File: src/rtl/bytes_to_bits_if.sv
// Valid/ready stream bundle for the byte-to-bit flattening stage.
// The slave modport is the stage itself; the master modport is the surrounding logic.
interface bytes_to_bits_if #(
    parameter int N_BYTES = 4
);
    logic                     in_valid_i;
    logic                     in_ready_o;
    logic [N_BYTES-1:0][7:0]  bytes_i;
    logic                     out_valid_o;
    logic                     out_ready_i;
    logic [N_BYTES*8-1:0]     bits_o;

    modport slave (
        input  in_valid_i,
        output in_ready_o,
        input  bytes_i,
        output out_valid_o,
        input  out_ready_i,
        output bits_o
    );

    modport master (
        output in_valid_i,
        input  in_ready_o,
        output bytes_i,
        input  out_valid_o,
        output out_ready_i,
        input  bits_o
    );
endinterface

File: src/rtl/bytes_to_bits.sv
// LSB-first byte-array to bit-vector flattening (ML-KEM BytesToBits order) as a
// registered valid/ready stage with a one-entry skid buffer.
module bytes_to_bits #(
    parameter int N_BYTES = 4
) (
    input  logic            clk_i,
    input  logic            rst_i,
    bytes_to_bits_if.slave  bus
);
    localparam int W = N_BYTES * 8;

    logic [W-1:0] w_flat;

    logic [W-1:0] r_out_data;
    logic         r_out_vld;
    logic [W-1:0] r_skid_data;
    logic         r_skid_vld;
    logic         r_in_ready;

    logic [W-1:0] w_out_data_nxt;
    logic         w_out_vld_nxt;
    logic [W-1:0] w_skid_data_nxt;
    logic         w_skid_vld_nxt;
    logic         w_in_ready_nxt;

    logic         w_in_fire;
    logic         w_out_fire;

    // Bit j of byte i lands on flat bit 8*i+j.
    always_comb begin
        w_flat = '0;
        for (int i = 0; i < N_BYTES; i++) begin
            for (int j = 0; j < 8; j++) begin
                w_flat[8*i+j] = bus.bytes_i[i][j];
            end
        end
    end

    assign w_in_fire  = bus.in_valid_i && r_in_ready;
    assign w_out_fire = r_out_vld && bus.out_ready_i;

    always_comb begin
        w_out_data_nxt  = r_out_data;
        w_out_vld_nxt   = r_out_vld;
        w_skid_data_nxt = r_skid_data;
        w_skid_vld_nxt  = r_skid_vld;

        if (!r_out_vld || w_out_fire) begin
            // Output slot frees up: the skid has priority so FIFO order holds.
            // in_ready is low whenever the skid is full, so no input arrives then.
            if (r_skid_vld) begin
                w_out_data_nxt = r_skid_data;
                w_out_vld_nxt  = 1'b1;
                w_skid_vld_nxt = 1'b0;
            end else if (w_in_fire) begin
                w_out_data_nxt = w_flat;
                w_out_vld_nxt  = 1'b1;
            end else begin
                w_out_vld_nxt  = 1'b0;
            end
        end else if (w_in_fire) begin
            w_skid_data_nxt = w_flat;
            w_skid_vld_nxt  = 1'b1;
        end

        w_in_ready_nxt = !w_skid_vld_nxt;
    end

    always_ff @(posedge clk_i) begin
        if (rst_i) begin
            r_out_data  <= '0;
            r_out_vld   <= 1'b0;
            r_skid_data <= '0;
            r_skid_vld  <= 1'b0;
            r_in_ready  <= 1'b0;
        end else begin
            r_out_data  <= w_out_data_nxt;
            r_out_vld   <= w_out_vld_nxt;
            r_skid_data <= w_skid_data_nxt;
            r_skid_vld  <= w_skid_vld_nxt;
            r_in_ready  <= w_in_ready_nxt;
        end
    end

    assign bus.in_ready_o  = r_in_ready;
    assign bus.out_valid_o = r_out_vld;
    assign bus.bits_o      = r_out_data;
endmodule

File: src/flat_wrapper.sv
// flat-port wrapper written by rule: the top's interface ports become plain ports
module bytes_to_bits_flat 
#(
    parameter int N_BYTES = 4
)
  (clk_i, rst_i, bus_in_valid_i, bus_in_ready_o, bus_bytes_i, bus_out_valid_o, bus_out_ready_i, bus_bits_o);
  bytes_to_bits_if #(.N_BYTES(N_BYTES)) bus_i ();
  input  logic clk_i;
  input  logic rst_i;
  input wire logic [$bits(bus_i.in_valid_i)-1:0] bus_in_valid_i;
  output wire logic [$bits(bus_i.in_ready_o)-1:0] bus_in_ready_o;
  input wire logic [$bits(bus_i.bytes_i)-1:0] bus_bytes_i;
  output wire logic [$bits(bus_i.out_valid_o)-1:0] bus_out_valid_o;
  input wire logic [$bits(bus_i.out_ready_i)-1:0] bus_out_ready_i;
  output wire logic [$bits(bus_i.bits_o)-1:0] bus_bits_o;
  assign bus_i.in_valid_i = bus_in_valid_i;
  assign bus_in_ready_o = bus_i.in_ready_o;
  assign bus_i.bytes_i = bus_bytes_i;
  assign bus_out_valid_o = bus_i.out_valid_o;
  assign bus_i.out_ready_i = bus_out_ready_i;
  assign bus_bits_o = bus_i.bits_o;
  bytes_to_bits #(.N_BYTES(N_BYTES)) u_core (.clk_i(clk_i), .rst_i(rst_i), .bus(bus_i));
endmodule
File: config.mk
export PLATFORM = ihp-sg13g2
export DESIGN_NAME = bytes_to_bits_flat
export DESIGN_NICKNAME = d
export VERILOG_FILES = /design/src/rtl/bytes_to_bits_if.sv /design/src/rtl/bytes_to_bits.sv /design/src/flat_wrapper.sv
export SDC_FILE = /design/constraint.sdc
export NUM_CORES = 1
export LEC_CHECK = 0
export BUFFER_PORTS_ARGS = -buffer_cell sg13g2_buf_4
export CELL_PAD_IN_SITES_DETAIL_PLACEMENT = 0
export CELL_PAD_IN_SITES_GLOBAL_PLACEMENT = 1
export CORE_AREA = 18 18 135 138
export DETAILED_ROUTE_END_ITERATION = 16
export DIE_AREA = 0 0 153 156
export HOLD_SLACK_MARGIN = 0.03
export PLACE_DENSITY_LB_ADDON = 0.1
export SETUP_SLACK_MARGIN = 0.2
export SYNTH_ARGS = -nofsm -noshare
export SYNTH_HDL_FRONTEND = slang
export SYNTH_SLANG_ARGS = --single-unit
File: constraint.sdc
create_clock -name clk_i -period 2.5 [get_ports clk_i]
set_input_delay 0.375 -clock clk_i [delete_from_list [all_inputs] [get_ports clk_i]]
set_output_delay 0.375 -clock clk_i [all_outputs]
set_load 0.01 [all_outputs]
File: ihp-sg13g2_excerpts/config.mk
# Some lines of ihp-sg13g2/config.mk
# A value set with ?= is a default, which the design's own settings replace.
export DONT_USE_CELLS += \
sg13g2_lgcp_1 \
sg13g2_sighold \
sg13g2_slgcp_1 \
sg13g2_dfrbp_2
export IO_PLACER_V ?= Metal2
export IO_PLACER_H ?= Metal3
export CORE_MARGIN ?= 17.5
export PLACE_DENSITY ?= 0.65
export MIN_ROUTING_LAYER    ?= Metal2
export MAX_ROUTING_LAYER    ?= Metal5
File: ihp-sg13g2_excerpts/tech.lef
# Some lines of ihp-sg13g2/lef/sg13g2_tech.lef
LAYER Metal1
  TYPE ROUTING ;
  DIRECTION HORIZONTAL ;
  PITCH 0.42 ;
  WIDTH 0.16 ;
END Metal1
LAYER Metal2
  TYPE ROUTING ;
  DIRECTION VERTICAL ;
  PITCH 0.48 ;
  WIDTH 0.20 ;
END Metal2
LAYER Metal3
  TYPE ROUTING ;
  DIRECTION HORIZONTAL ;
  PITCH 0.42 ;
  WIDTH 0.20 ;
END Metal3
LAYER Metal4
  TYPE ROUTING ;
  DIRECTION VERTICAL ;
  PITCH 0.48 ;
  WIDTH 0.20 ;
END Metal4
LAYER Metal5
  TYPE ROUTING ;
  DIRECTION HORIZONTAL ;
  PITCH 0.42 ;
  WIDTH 0.20 ;
END Metal5
# Some lines of ihp-sg13g2/lef/sg13g2_stdcell.lef
SITE CoreSite
  CLASS CORE ;
  SIZE 0.48 BY 3.78 ;
END CoreSite
File: ihp-sg13g2_excerpts/setRC.tcl
# Some lines of ihp-sg13g2/setRC.tcl
# Resistance in kohm and capacitance in pF, per um of wire. Final timing uses extracted values instead.
set_layer_rc -layer Metal2 -resistance 2.53519E-03 -capacitance 1.69121E-04
set_layer_rc -layer Metal3 -resistance 1.54329E-03 -capacitance 1.82832E-04
set_layer_rc -layer Metal4 -resistance 6.31424E-04 -capacitance 1.66454E-04
set_layer_rc -layer Metal5 -resistance 6.84051E-04 -capacitance 8.57431E-05
set_wire_rc -signal -resistance 2.07259E-03 -capacitance 1.73072E-04
set_wire_rc -clock -resistance 2.48603E-03 -capacitance 1.44812E-04
File: ihp-sg13g2_excerpts/cells.lib
/* An excerpt, not the whole library; the values are those that the flow read. It holds, for a
   selection of cell families, the type with the most total area after synthesis of the first run.
   Some cells of the worst setup path after layout of the first run are included. Delay tables are
   given for some arcs of that path. The other tables are samples, cut to their first index points.
   Other cells, attributes and tables are omitted. */
/* ihp-sg13g2/lib/sg13g2_stdcell_typ_1p20V_25C.lib */
library (sg13g2_stdcell_typ_1p20V_25C) {
  delay_model : table_lookup;
  capacitive_load_unit (1,pf);
  leakage_power_unit : "1pW";
  time_unit : "1ns";
  voltage_unit : "1V";
  input_threshold_pct_fall : 50;
  input_threshold_pct_rise : 50;
  nom_temperature : 25;
  nom_voltage : 1.2;
  output_threshold_pct_fall : 50;
  output_threshold_pct_rise : 50;
  slew_lower_threshold_pct_fall : 20;
  slew_lower_threshold_pct_rise : 20;
  slew_upper_threshold_pct_fall : 80;
  slew_upper_threshold_pct_rise : 80;
  operating_conditions (sg13g2_stdcell_typ_1p20V_25C) {
    process : 1;
    temperature : 25;
    voltage : 1.2;
  }
  lu_table_template (TIMING_DELAY_7x7ds1) {
    variable_1 : input_net_transition;
    variable_2 : total_output_net_capacitance;
  }
  power_lut_template (passive_POWER_7x1ds1) {
    variable_1 : input_transition_time;
  }
  cell (sg13g2_a21oi_1) {
    area : 9.072;
    cell_leakage_power : 114.477;
    pin (Y) {
      direction : "output";
      function : "!((A1*A2)+B1)";
    }
    pin (A1) {
      direction : "input";
      capacitance : 0.00301392;
      rise_capacitance : 0.00298592;
      fall_capacitance : 0.00304192;
    }
    pin (A2) {
      direction : "input";
      capacitance : 0.00304949;
      rise_capacitance : 0.00309582;
      fall_capacitance : 0.00300316;
    }
    pin (B1) {
      direction : "input";
      capacitance : 0.00287829;
      rise_capacitance : 0.0029488;
      fall_capacitance : 0.00280779;
    }
  }
  cell (sg13g2_buf_1) {
    area : 7.2576;
    pin (X) {
      direction : "output";
      function : "A";
      timing () {
        related_pin : "A";
        timing_sense : positive_unate;
        timing_type : combinational;
        cell_rise (TIMING_DELAY_7x7ds1) {
          index_1 ("0.0186, 0.0966, 0.174, 0.3294, 0.6408, 1.263, 2.5074");
          index_2 ("0.001, 0.0234, 0.039, 0.0648, 0.108, 0.18, 0.3");
          values ( \
            "0.0497009, 0.115315, 0.158891, 0.230819, 0.350969, 0.551218, 0.884669", \
            "0.0829743, 0.149228, 0.192875, 0.26469, 0.385024, 0.585176, 0.91895", \
            "0.103788, 0.170779, 0.214343, 0.286279, 0.406452, 0.606907, 0.940268", \
            "0.132908, 0.202704, 0.246186, 0.317797, 0.437829, 0.63809, 0.971759", \
            "0.172056, 0.249008, 0.292117, 0.363637, 0.483223, 0.683356, 1.01661", \
            "0.224761, 0.315172, 0.358203, 0.429152, 0.5489, 0.747993, 1.08054", \
            "0.295565, 0.406667, 0.45348, 0.525325, 0.64542, 0.845755, 1.1786" \
          );
        }
      }
    }
    pin (A) {
      direction : "input";
      capacitance : 0.00226339;
      rise_capacitance : 0.00229273;
      fall_capacitance : 0.00223405;
    }
  }
  cell (sg13g2_buf_8) {
    area : 23.5872;
    cell_leakage_power : 692.69;
    pin (X) {
      direction : "output";
      function : "A";
    }
    pin (A) {
      direction : "input";
      capacitance : 0.00856578;
      rise_capacitance : 0.00870885;
      fall_capacitance : 0.00842272;
    }
  }
  cell (sg13g2_dfrbpq_1) {
    area : 48.9888;
    cell_leakage_power : 510.516;
    pin (Q) {
      direction : "output";
      function : "IQ";
    }
    pin (CLK) {
      direction : "input";
      capacitance : 0.00276968;
      rise_capacitance : 0.00296935;
      fall_capacitance : 0.00253673;
      internal_power () {
        rise_power (passive_POWER_7x1ds1) {
          index_1 ("0.0186, 0.0966");
          values ( \
            "0.0110468, 0.0106605" \
          );
        }
      }
    }
    pin (D) {
      direction : "input";
      capacitance : 0.00141962;
      rise_capacitance : 0.00140953;
      fall_capacitance : 0.00142972;
    }
    pin (RESET_B) {
      direction : "input";
      capacitance : 0.00508666;
      rise_capacitance : 0.00509659;
      fall_capacitance : 0.00507838;
    }
    ff (IQ,IQN) {
      clear : "RESET_B'";
      clocked_on : "CLK";
      next_state : "D";
    }
  }
  cell (sg13g2_mux2_1) {
    area : 18.144;
    cell_leakage_power : 246.339;
    pin (X) {
      direction : "output";
      function : "(!S*A0)+(S*A1)";
    }
    pin (A0) {
      direction : "input";
      capacitance : 0.00278055;
      rise_capacitance : 0.00282301;
      fall_capacitance : 0.00273808;
    }
    pin (A1) {
      direction : "input";
      capacitance : 0.00288461;
      rise_capacitance : 0.0029269;
      fall_capacitance : 0.00284232;
    }
    pin (S) {
      direction : "input";
      capacitance : 0.00505031;
      rise_capacitance : 0.00509659;
      fall_capacitance : 0.00500403;
    }
  }
  cell (sg13g2_nor3_2) {
    area : 16.3296;
    cell_leakage_power : 185.71;
    pin (Y) {
      direction : "output";
      function : "!(A+B+C)";
      timing () {
        related_pin : "C";
        timing_sense : negative_unate;
        timing_type : combinational;
        cell_fall (TIMING_DELAY_7x7ds1) {
          index_1 ("0.0186, 0.0966, 0.174, 0.3294, 0.6408, 1.263, 2.5074");
          index_2 ("0.001, 0.0468, 0.078, 0.1296, 0.216, 0.36, 0.6");
          values ( \
            "0.0219158, 0.0750388, 0.109612, 0.166759, 0.262387, 0.421814, 0.687382", \
            "0.0433905, 0.121461, 0.158881, 0.217158, 0.312757, 0.472176, 0.737876", \
            "0.0543906, 0.156197, 0.200116, 0.263631, 0.361862, 0.52141, 0.786924", \
            "0.0677191, 0.208145, 0.264289, 0.341338, 0.451942, 0.617763, 0.884254", \
            "0.0840272, 0.283749, 0.360884, 0.462441, 0.600295, 0.792951, 1.07718", \
            "0.100625, 0.386853, 0.497984, 0.638178, 0.825801, 1.07197, 1.41163", \
            "0.110892, 0.514108, 0.677646, 0.884244, 1.14497, 1.48558, 1.93061" \
          );
        }
      }
    }
    pin (A) {
      direction : "input";
      capacitance : 0.00575969;
      rise_capacitance : 0.00569391;
      fall_capacitance : 0.00582547;
    }
    pin (B) {
      direction : "input";
      capacitance : 0.0057518;
      rise_capacitance : 0.00575015;
      fall_capacitance : 0.00575344;
    }
    pin (C) {
      direction : "input";
      capacitance : 0.00557185;
      rise_capacitance : 0.00574315;
      fall_capacitance : 0.00540054;
    }
  }
}
# The excerpt's cells in the synthesized netlist of the first run
[synth_cell_usage]
columns = ["cell_type", "count", "total_area_um2"]
rows = [
  ["dfrbpq_1", 67, 3282.2],
  ["a21oi_1", 66, 598.8],
  ["mux2_1", 32, 580.6],
  ["nor3_2", 28, 457.2],
  ["buf_8", 16, 377.4],
  ["buf_1", 11, 79.8],
  ["types not in the excerpt (13)", 121, 1184.8],
  ["all cells", 341, 6560.9],
]

# Slew, load and delay along the final worst setup path of the first run
# Loads are pin plus wire capacitance. Wire resistance can move a delay away from a plain table lookup.
[layout_path_start]
kind = "register to register"
launch_clock_arrival_ns = 0.3256
[layout_arcs]
columns = ["cell_type", "pins", "edge_in_out", "wire_delay_in_ns", "input_slew_ns", "fanout", "output_load_pF", "cell_delay_ns"]
rows = [
  ["dfrbpq_1", "CLK to Q", "rise to rise", 0.0000, 0.0309, 7, 0.0402, 0.2734],
  ["buf_1", "A to X", "rise to rise", 0.0009, 0.1679, 8, 0.0661, 0.2874],
  ["buf_1", "A to X", "rise to rise", 0.0007, 0.2730, 7, 0.0520, 0.2704],
  ["mux2_1", "S to X", "rise to fall", 0.0002, 0.2168, 1, 0.0068, 0.2186],
  ["nor3_1", "C to Y", "fall to rise", 0.0001, 0.0444, 1, 0.0083, 0.1295],
  ["nor3_2", "C to Y", "rise to fall", 0.0001, 0.1432, 1, 0.0028, 0.0537],
]
[layout_path_end]
t_arrival_ns = 1.5605
t_required_ns = 2.7066
path_slack_ns = 1.1461

==> flow_summary.json, run 1 <==
{
  "outcome": "finished with violations",
  "violations": "fanout limit",
  "netlist_instances": 341,
  "antenna_found_initial": 0,
  "port_buffers": 69,
  "swShare_pct": 17.5,
  "rsz0062_at_grt": "no",
  "vias": 2843,
  "cts_hold_buf": 0,
  "dp.cells": 486,
  "grt_first_pass_wirelength_microns": 19800,
  "hold_path_end": "u_core.r_skid_data[2]$_SDFFE_PP0P_",
  "leakage_nw": 387,
  "rows": 31,
  "p_per_area_mw_per_mm2": 311,
  "drt_iter0_markers": 141,
  "min_period_ps": 1350,
  "multi_input_area_sq_mm": 0.00263,
  "metal2_length_microns": 6530,
  "layout_commonest_cell": "buf_4",
  "busiest_layer": "Metal2",
  "finalCritPeriodShare_pct": 54.2,
  "routabilityCongestion": 0.489,
  "grt_use_total_pct": 7.36,
  "setup_tns_ps": 0,
  "via_per_inst": 5.51,
  "hold_viol": 0,
  "required_ps": 2710,
  "drt-total-wl_microns": 12300,
  "reg2reg_from": "u_core.r_skid_vld$_SDFF_PP0_",
  "regArea_sq_mm": 0.00328,
  "path_class": "flop to flop",
  "initial_core_util_pct": 48.0,
  "die_area_sq_mm": 0.0239,
  "slew_headroom_pct": 89.1,
  "fin_cells": 516,
  "path_clk_slew_ps": 30,
  "metal3WireLength_microns": 5590,
  "hold_start": "rst_i",
  "crit_path_end_kind": "flop",
  "coreArea_sq_mm": 0.0137,
  "wire_per_inst_microns": 23.8,
  "drc_errors": 0,
  "worst_pin_slew_ps": 273,
  "ys_warn_count": 1,
  "use_metal3_pct": 11.9,
  "p_int_mw": 2.11,
  "whs_path_depth": 2,
  "cts_sinks": 67,
  "clkPwrFrac_pct": 31.8,
  "ios": 70,
  "die_width_microns": 153,
  "fillCellCount": 732,
  "layout_common_cells": "buf_4 (70), dfrbpq_1 (67), tiehi (67), a21oi_1 (66), buf_1 (50)",
  "hp-class": "input pin to flop",
  "fmax_ghz": 0.739,
  "grt_max_degree": 17,
  "r2r_cells": 5,
  "use_metal2_pct": 18.4,
  "synth_cell_types": 19,
  "diodes": 0,
  "clkLatencyLatePin_ps": 330,
  "crit_arrival_ps": 1560,
  "power_frac_seq_pct": 59.3,
  "setup_viol": 0,
  "drv_cap": 0,
  "first_pass_iters": 4,
  "grt_pass1_vias": 3082,
  "clockBufferDepth": 2,
  "cts-root-buf": "buf_4",
  "mappedNetlistArea_sq_mm": 0.00656,
  "drv_fanout": 1,
  "area_delta_synth_final_pct": 25.3,
  "cts_resized": 0,
  "tapCellCount": 0,
  "dpl.hpwl_microns": 9530,
  "grt_use_metal4_pct": 0,
  "ys_ff_latch": 67,
  "drt.antenna.violating_nets": 0,
  "pwr-share-comb_pct": 8.9,
  "rr_endpoint": "u_core.bus.bits_o[12]$_SDFFE_PP0P_",
  "die_h_microns": 156,
  "synth.avg_cell_area_sq_um": 19.2,
  "wl_metal4_microns": 141,
  "numCtsBuffers": 17,
  "grt-ovfl-total": 0,
  "netSwitchingPower_mw": 0.448,
  "reg2reg_slack_ps": 1150,
  "critPathLaunchType": "flop",
  "htreeDepth": 4,
  "final_max_slew_viol_count": 0,
  "fin_nets": 541,
  "finClkSkew_ps": 5.13,
  "cts_tree": "built",
  "ys_seq_area_share_pct": 50.0,
  "post-cts-setup-buffers": 0,
  "irDropWorstVdd_mv": 3.28,
  "drive_gt1_share_pct": 22.9,
  "cp_max_fo": 8
}
==> cell type report <==
class | count | area share (%)
Clock inverter | 13 | 0.861
Sequential cell | 67 | 39.9
Timing Repair Buffer | 119 | 16.6
Multi-Input combinational cell | 233 | 32.0
Clock buffer | 17 | 4.77
Tie cell | 67 | 5.91
==> synthesized netlist by cell type <==
library cell,count,area share [%]
nand2b_2,1,0.22
buf_4,6,1.3
tiehi,1,0.11
nand3_1,32,4.4
nor3_1,37,5.1
and2_1,1,0.14
buf_16,1,0.69
buf_8,16,5.8
o21ai_1,32,4.4
a21oi_2,1,0.22
buf_1,11,1.2
nor2b_2,1,0.19
a21o_1,1,0.19
dfrbpq_1,67,50
nand2_2,1,0.17
nor3_2,28,7.0
mux2_1,32,8.8
buf_2,6,0.83
a21oi_1,66,9.1
==> state kept, by name (all words and copies together) (netlist names) <==
signal / count
u_core.bus.in_ready_o: 1
u_core.bus.bits_o: 32
u_core.r_skid_data: 32
u_core.bus.out_valid_o: 1
u_core.r_skid_vld: 1
==> power by group through the flow <==
stage                     clock network [mW]  logic [mW]  registers [mW]
after floorplan                            0       0.134            1.53
after global placement                     0       0.228            1.53
after detailed placement                   0       0.229            1.53
after CTS                              0.828       0.230            1.52
after global routing                   0.876       0.253            1.52
final                                  0.812       0.228            1.52
==> cells by family after synthesis <==
group / Yosys count / share of synthesized area, %
AO/OA/AOI/OAI: 100 / 14.0
buffers and inverters: 40 / 9.82
flip-flops: 67 / 50.0
multiplexers: 32 / 8.85
other: 1 / 0.111
AND/OR/NAND/NOR: 101 / 17.2
==> how the worst max path moves through the flow <==
stage                                       from                                 end  cells past startpoint
floorplan                        bus_out_ready_i  u_core.bus.bits_o[10]$_SDFFE_PP0P_                      5
global placement                  bus_in_valid_i  u_core.bus.bits_o[14]$_SDFFE_PP0P_                      6
detailed placement               bus_out_ready_i  u_core.bus.bits_o[17]$_SDFFE_PP0P_                      7
CTS                 u_core.r_skid_vld$_SDFF_PP0_  u_core.bus.bits_o[12]$_SDFFE_PP0P_                      5
global route        u_core.r_skid_vld$_SDFF_PP0_  u_core.bus.bits_o[13]$_SDFFE_PP0P_                      5
finish              u_core.r_skid_vld$_SDFF_PP0_  u_core.bus.bits_o[12]$_SDFFE_PP0P_                      5
==> through the flow <==
step | hold WS [ps] | power (mW) | utilization, % | cell area, sq um | setup WS (ps)
detailed placement | 289 | 1.76 | 56.8 | 7760 | 1080
floorplan | 285 | 1.67 | - | 7040 | 1550
global placement | 291 | 1.76 | 56.8 | 7760 | 1100
global route | 156 | 2.65 | 60.2 | 8220 | 1070
CTS | 169 | 2.58 | 60.2 | 8220 | 1140
finish | 183 | 2.56 | 60.2 | 8220 | 1150
==> per-layer routing <==
metal	vias to the layer above	share of wire, %
Metal4	0	1.1
Metal1	1560	-
Metal3	31	46
Metal5	-	0
Metal2	1252	53
==> worst max-delay path, stage by stage, from the launching register on <==
cell,delay [ps]
dfrbpq_1,270
buf_1,290
buf_1,270
mux2_1,220
nor3_1,130
nor3_2,50
No activity file was read; power rests on OpenSTA's default activity.
==> run 2: changes to the inputs <==
--- a/config.mk
+++ b/config.mk
@@ -8,9 +8,9 @@
 export BUFFER_PORTS_ARGS = -buffer_cell sg13g2_buf_4
 export CELL_PAD_IN_SITES_DETAIL_PLACEMENT = 0
 export CELL_PAD_IN_SITES_GLOBAL_PLACEMENT = 1
-export CORE_AREA = 18 18 135 138
+export CORE_AREA = 18 18 146 149
 export DETAILED_ROUTE_END_ITERATION = 16
-export DIE_AREA = 0 0 153 156
+export DIE_AREA = 0 0 164 167
 export HOLD_SLACK_MARGIN = 0.03
 export PLACE_DENSITY_LB_ADDON = 0.1
 export SETUP_SLACK_MARGIN = 0.2
==> constraint.sdc (replaced) <==
create_clock -name clk_i -period 1.2 [get_ports clk_i]
set_input_delay 0.18 -clock clk_i [delete_from_list [all_inputs] [get_ports clk_i]]
set_output_delay 0.18 -clock clk_i [all_outputs]
set_load 0.01 [all_outputs]
==> flow_summary.json, run 2 (synthesis results as in run 1) <==
{
  "drt-total-wl_microns": 13700,
  "tapCellCount": 0,
  "crit_chain": "nor2b_2, buf_8, buf_1, buf_1, nor3_1, nor3_2",
  "die_area_sq_mm": 0.0274,
  "die_width_microns": 164,
  "dpl.hpwl_microns": 10100,
  "grt_pass1_vias": 3373,
  "outcome": "finished with violations",
  "first_pass_iters": 4,
  "irDropWorstVdd_mv": 8.29,
  "leakage_nw": 528,
  "worst_pin_slew_ps": 255,
  "clockBufferDepth": 2,
  "cp_max_fo": 7,
  "numCtsBuffers": 17,
  "grt_use_total_pct": 7.01,
  "hold_start": "bus_bytes_i[14]",
  "crit_start": "u_core.bus.out_valid_o$_SDFFE_PP0P_",
  "r2r_cells": 6,
  "hp-class": "input pin to flop",
  "required_ps": 1400,
  "grt-ovfl-total": 0,
  "vias": 3114,
  "clkLatencyLatePin_ps": 330,
  "fmax_ghz": 1.05,
  "drv_cap": 0,
  "coreArea_sq_mm": 0.0164,
  "finalCritPeriodShare_pct": 79.0,
  "crit_family": "simple AND/OR/NAND/NOR gates",
  "critPathLaunchType": "flop",
  "crit_buf_inv": 3,
  "whs_path_depth": 3,
  "layout_commonest_cell": "buf_4",
  "finClkSkew_ps": 6.75,
  "layout_common_cells": "buf_4 (76), tiehi (67), a21oi_1 (66), dfrbpq_1 (65), buf_1 (37)",
  "rows": 34,
  "setup_viol": 0,
  "dp.cells": 493,
  "drt.antenna.violating_nets": 0,
  "drv_fanout": 1,
  "cp.depth": 6,
  "via_per_inst": 5.59,
  "cts-root-buf": "buf_4",
  "fin_nets": 582,
  "final_max_slew_viol_count": 0,
  "routabilityCongestion": 0.483,
  "diodes": 0,
  "port_buffers": 69,
  "slew_headroom_pct": 89.8,
  "wire_per_inst_microns": 24.6,
  "ios": 70,
  "path_clk_slew_ps": 30,
  "drive_gt1_share_pct": 26.6,
  "fin_cells": 557,
  "die_h_microns": 167,
  "initial_core_util_pct": 40.0,
  "htreeDepth": 4,
  "grt_max_degree": 17,
  "drt_iter0_markers": 141,
  "fin_util_pct": 54.7,
  "crit_arrival_ps": 1150,
  "area_delta_synth_final_pct": 36.7,
  "grt_first_pass_wirelength_microns": 21700,
  "path_class": "flop to flop",
  "violations": "fanout limit",
  "min_period_ps": 949,
  "slowest_delay_ps": 220,
  "setup_tns_ps": 0,
  "antenna_found_initial": 0,
  "crit_path_end_kind": "flop",
  "crit_top_cell": "buf_1",
  "p_per_area_mw_per_mm2": 607,
  "critPathSlowestCell": "nor3_1",
  "hold_viol": 0,
  "rsz0062_at_grt": "yes",
  "cts_tree": "built",
  "p_total_mw": 5.45,
  "reg2reg_from": "u_core.bus.out_valid_o$_SDFFE_PP0P_",
  "cts_sinks": 67,
  "drc_errors": 0
}
## run 2: changes by cell type in the layout (fill, tap and decap cells not counted), moves of 3 or more
cell	delta
dlygate4sd3_1	+30
buf_1	-13
buf_2	+13
buf_4	+6
buf_8	+5
nor3_1	-3
nor3_2	+3
## run 2: worst paths after layout
path / endpoint / slack, ps
setup / recovery: u_core.bus.bits_o[29]$_SDFFE_PP0P_ / 250
hold / removal: u_core.r_skid_data[14]$_SDFFE_PP0P_ / 40
setup reg to reg: u_core.bus.bits_o[29]$_SDFFE_PP0P_ / 250
hold reg to reg: u_core.bus.bits_o[31]$_SDFFE_PP0P_ / 300
## run 2: cell type report
cell class	count	area (sq um)
timing repair buffer	160	2080
multi-input combinational	233	2650
fill	912	7440
tie	67	486
clock inverter	13	70.8
sequential	67	3290
clock buffer	17	392
## run 2: timing repair
action / in CTS / in global routing
gates resized for setup: 7 / 12
endpoints found under the hold margin: 31 / 0
endpoints found under the setup margin: 34 / 49
hold buffers: 30 / 0
setup buffers: 2 / 2
## run 2: metal layers
layer	share of wire (%)	track usage [%]	wire, microns
Metal2	52	16.2	7120
Metal3	47	12.2	6490
Metal4	0.77	0	105
Metal5	0	0	0
## run 2: metrics by stage
stage	setup WS, ps	hold WS (ps)	area, sq um
final	251	44.4	8970
after global routing	191	34.1	8970
after CTS	182	32.8	8890
after detailed placement	150	291	7880
after global placement	174	289	7880
after floorplan	390	285	7040
## run 2: report_power, final
group	total (mW)	switching [mW]	internal [mW]
registers	3.16	0.0323	3.13
clock network	1.71	0.676	1.04
logic	0.574	0.270	0.305
total	5.45	0.978	4.47
## run 2: worst register-to-register path: cells and delay by family (launching register included)
kind	cells	stage delay, ps
AND/OR/NAND/NOR	3	380
buffers and inverters	3	250
flip-flops	1	190
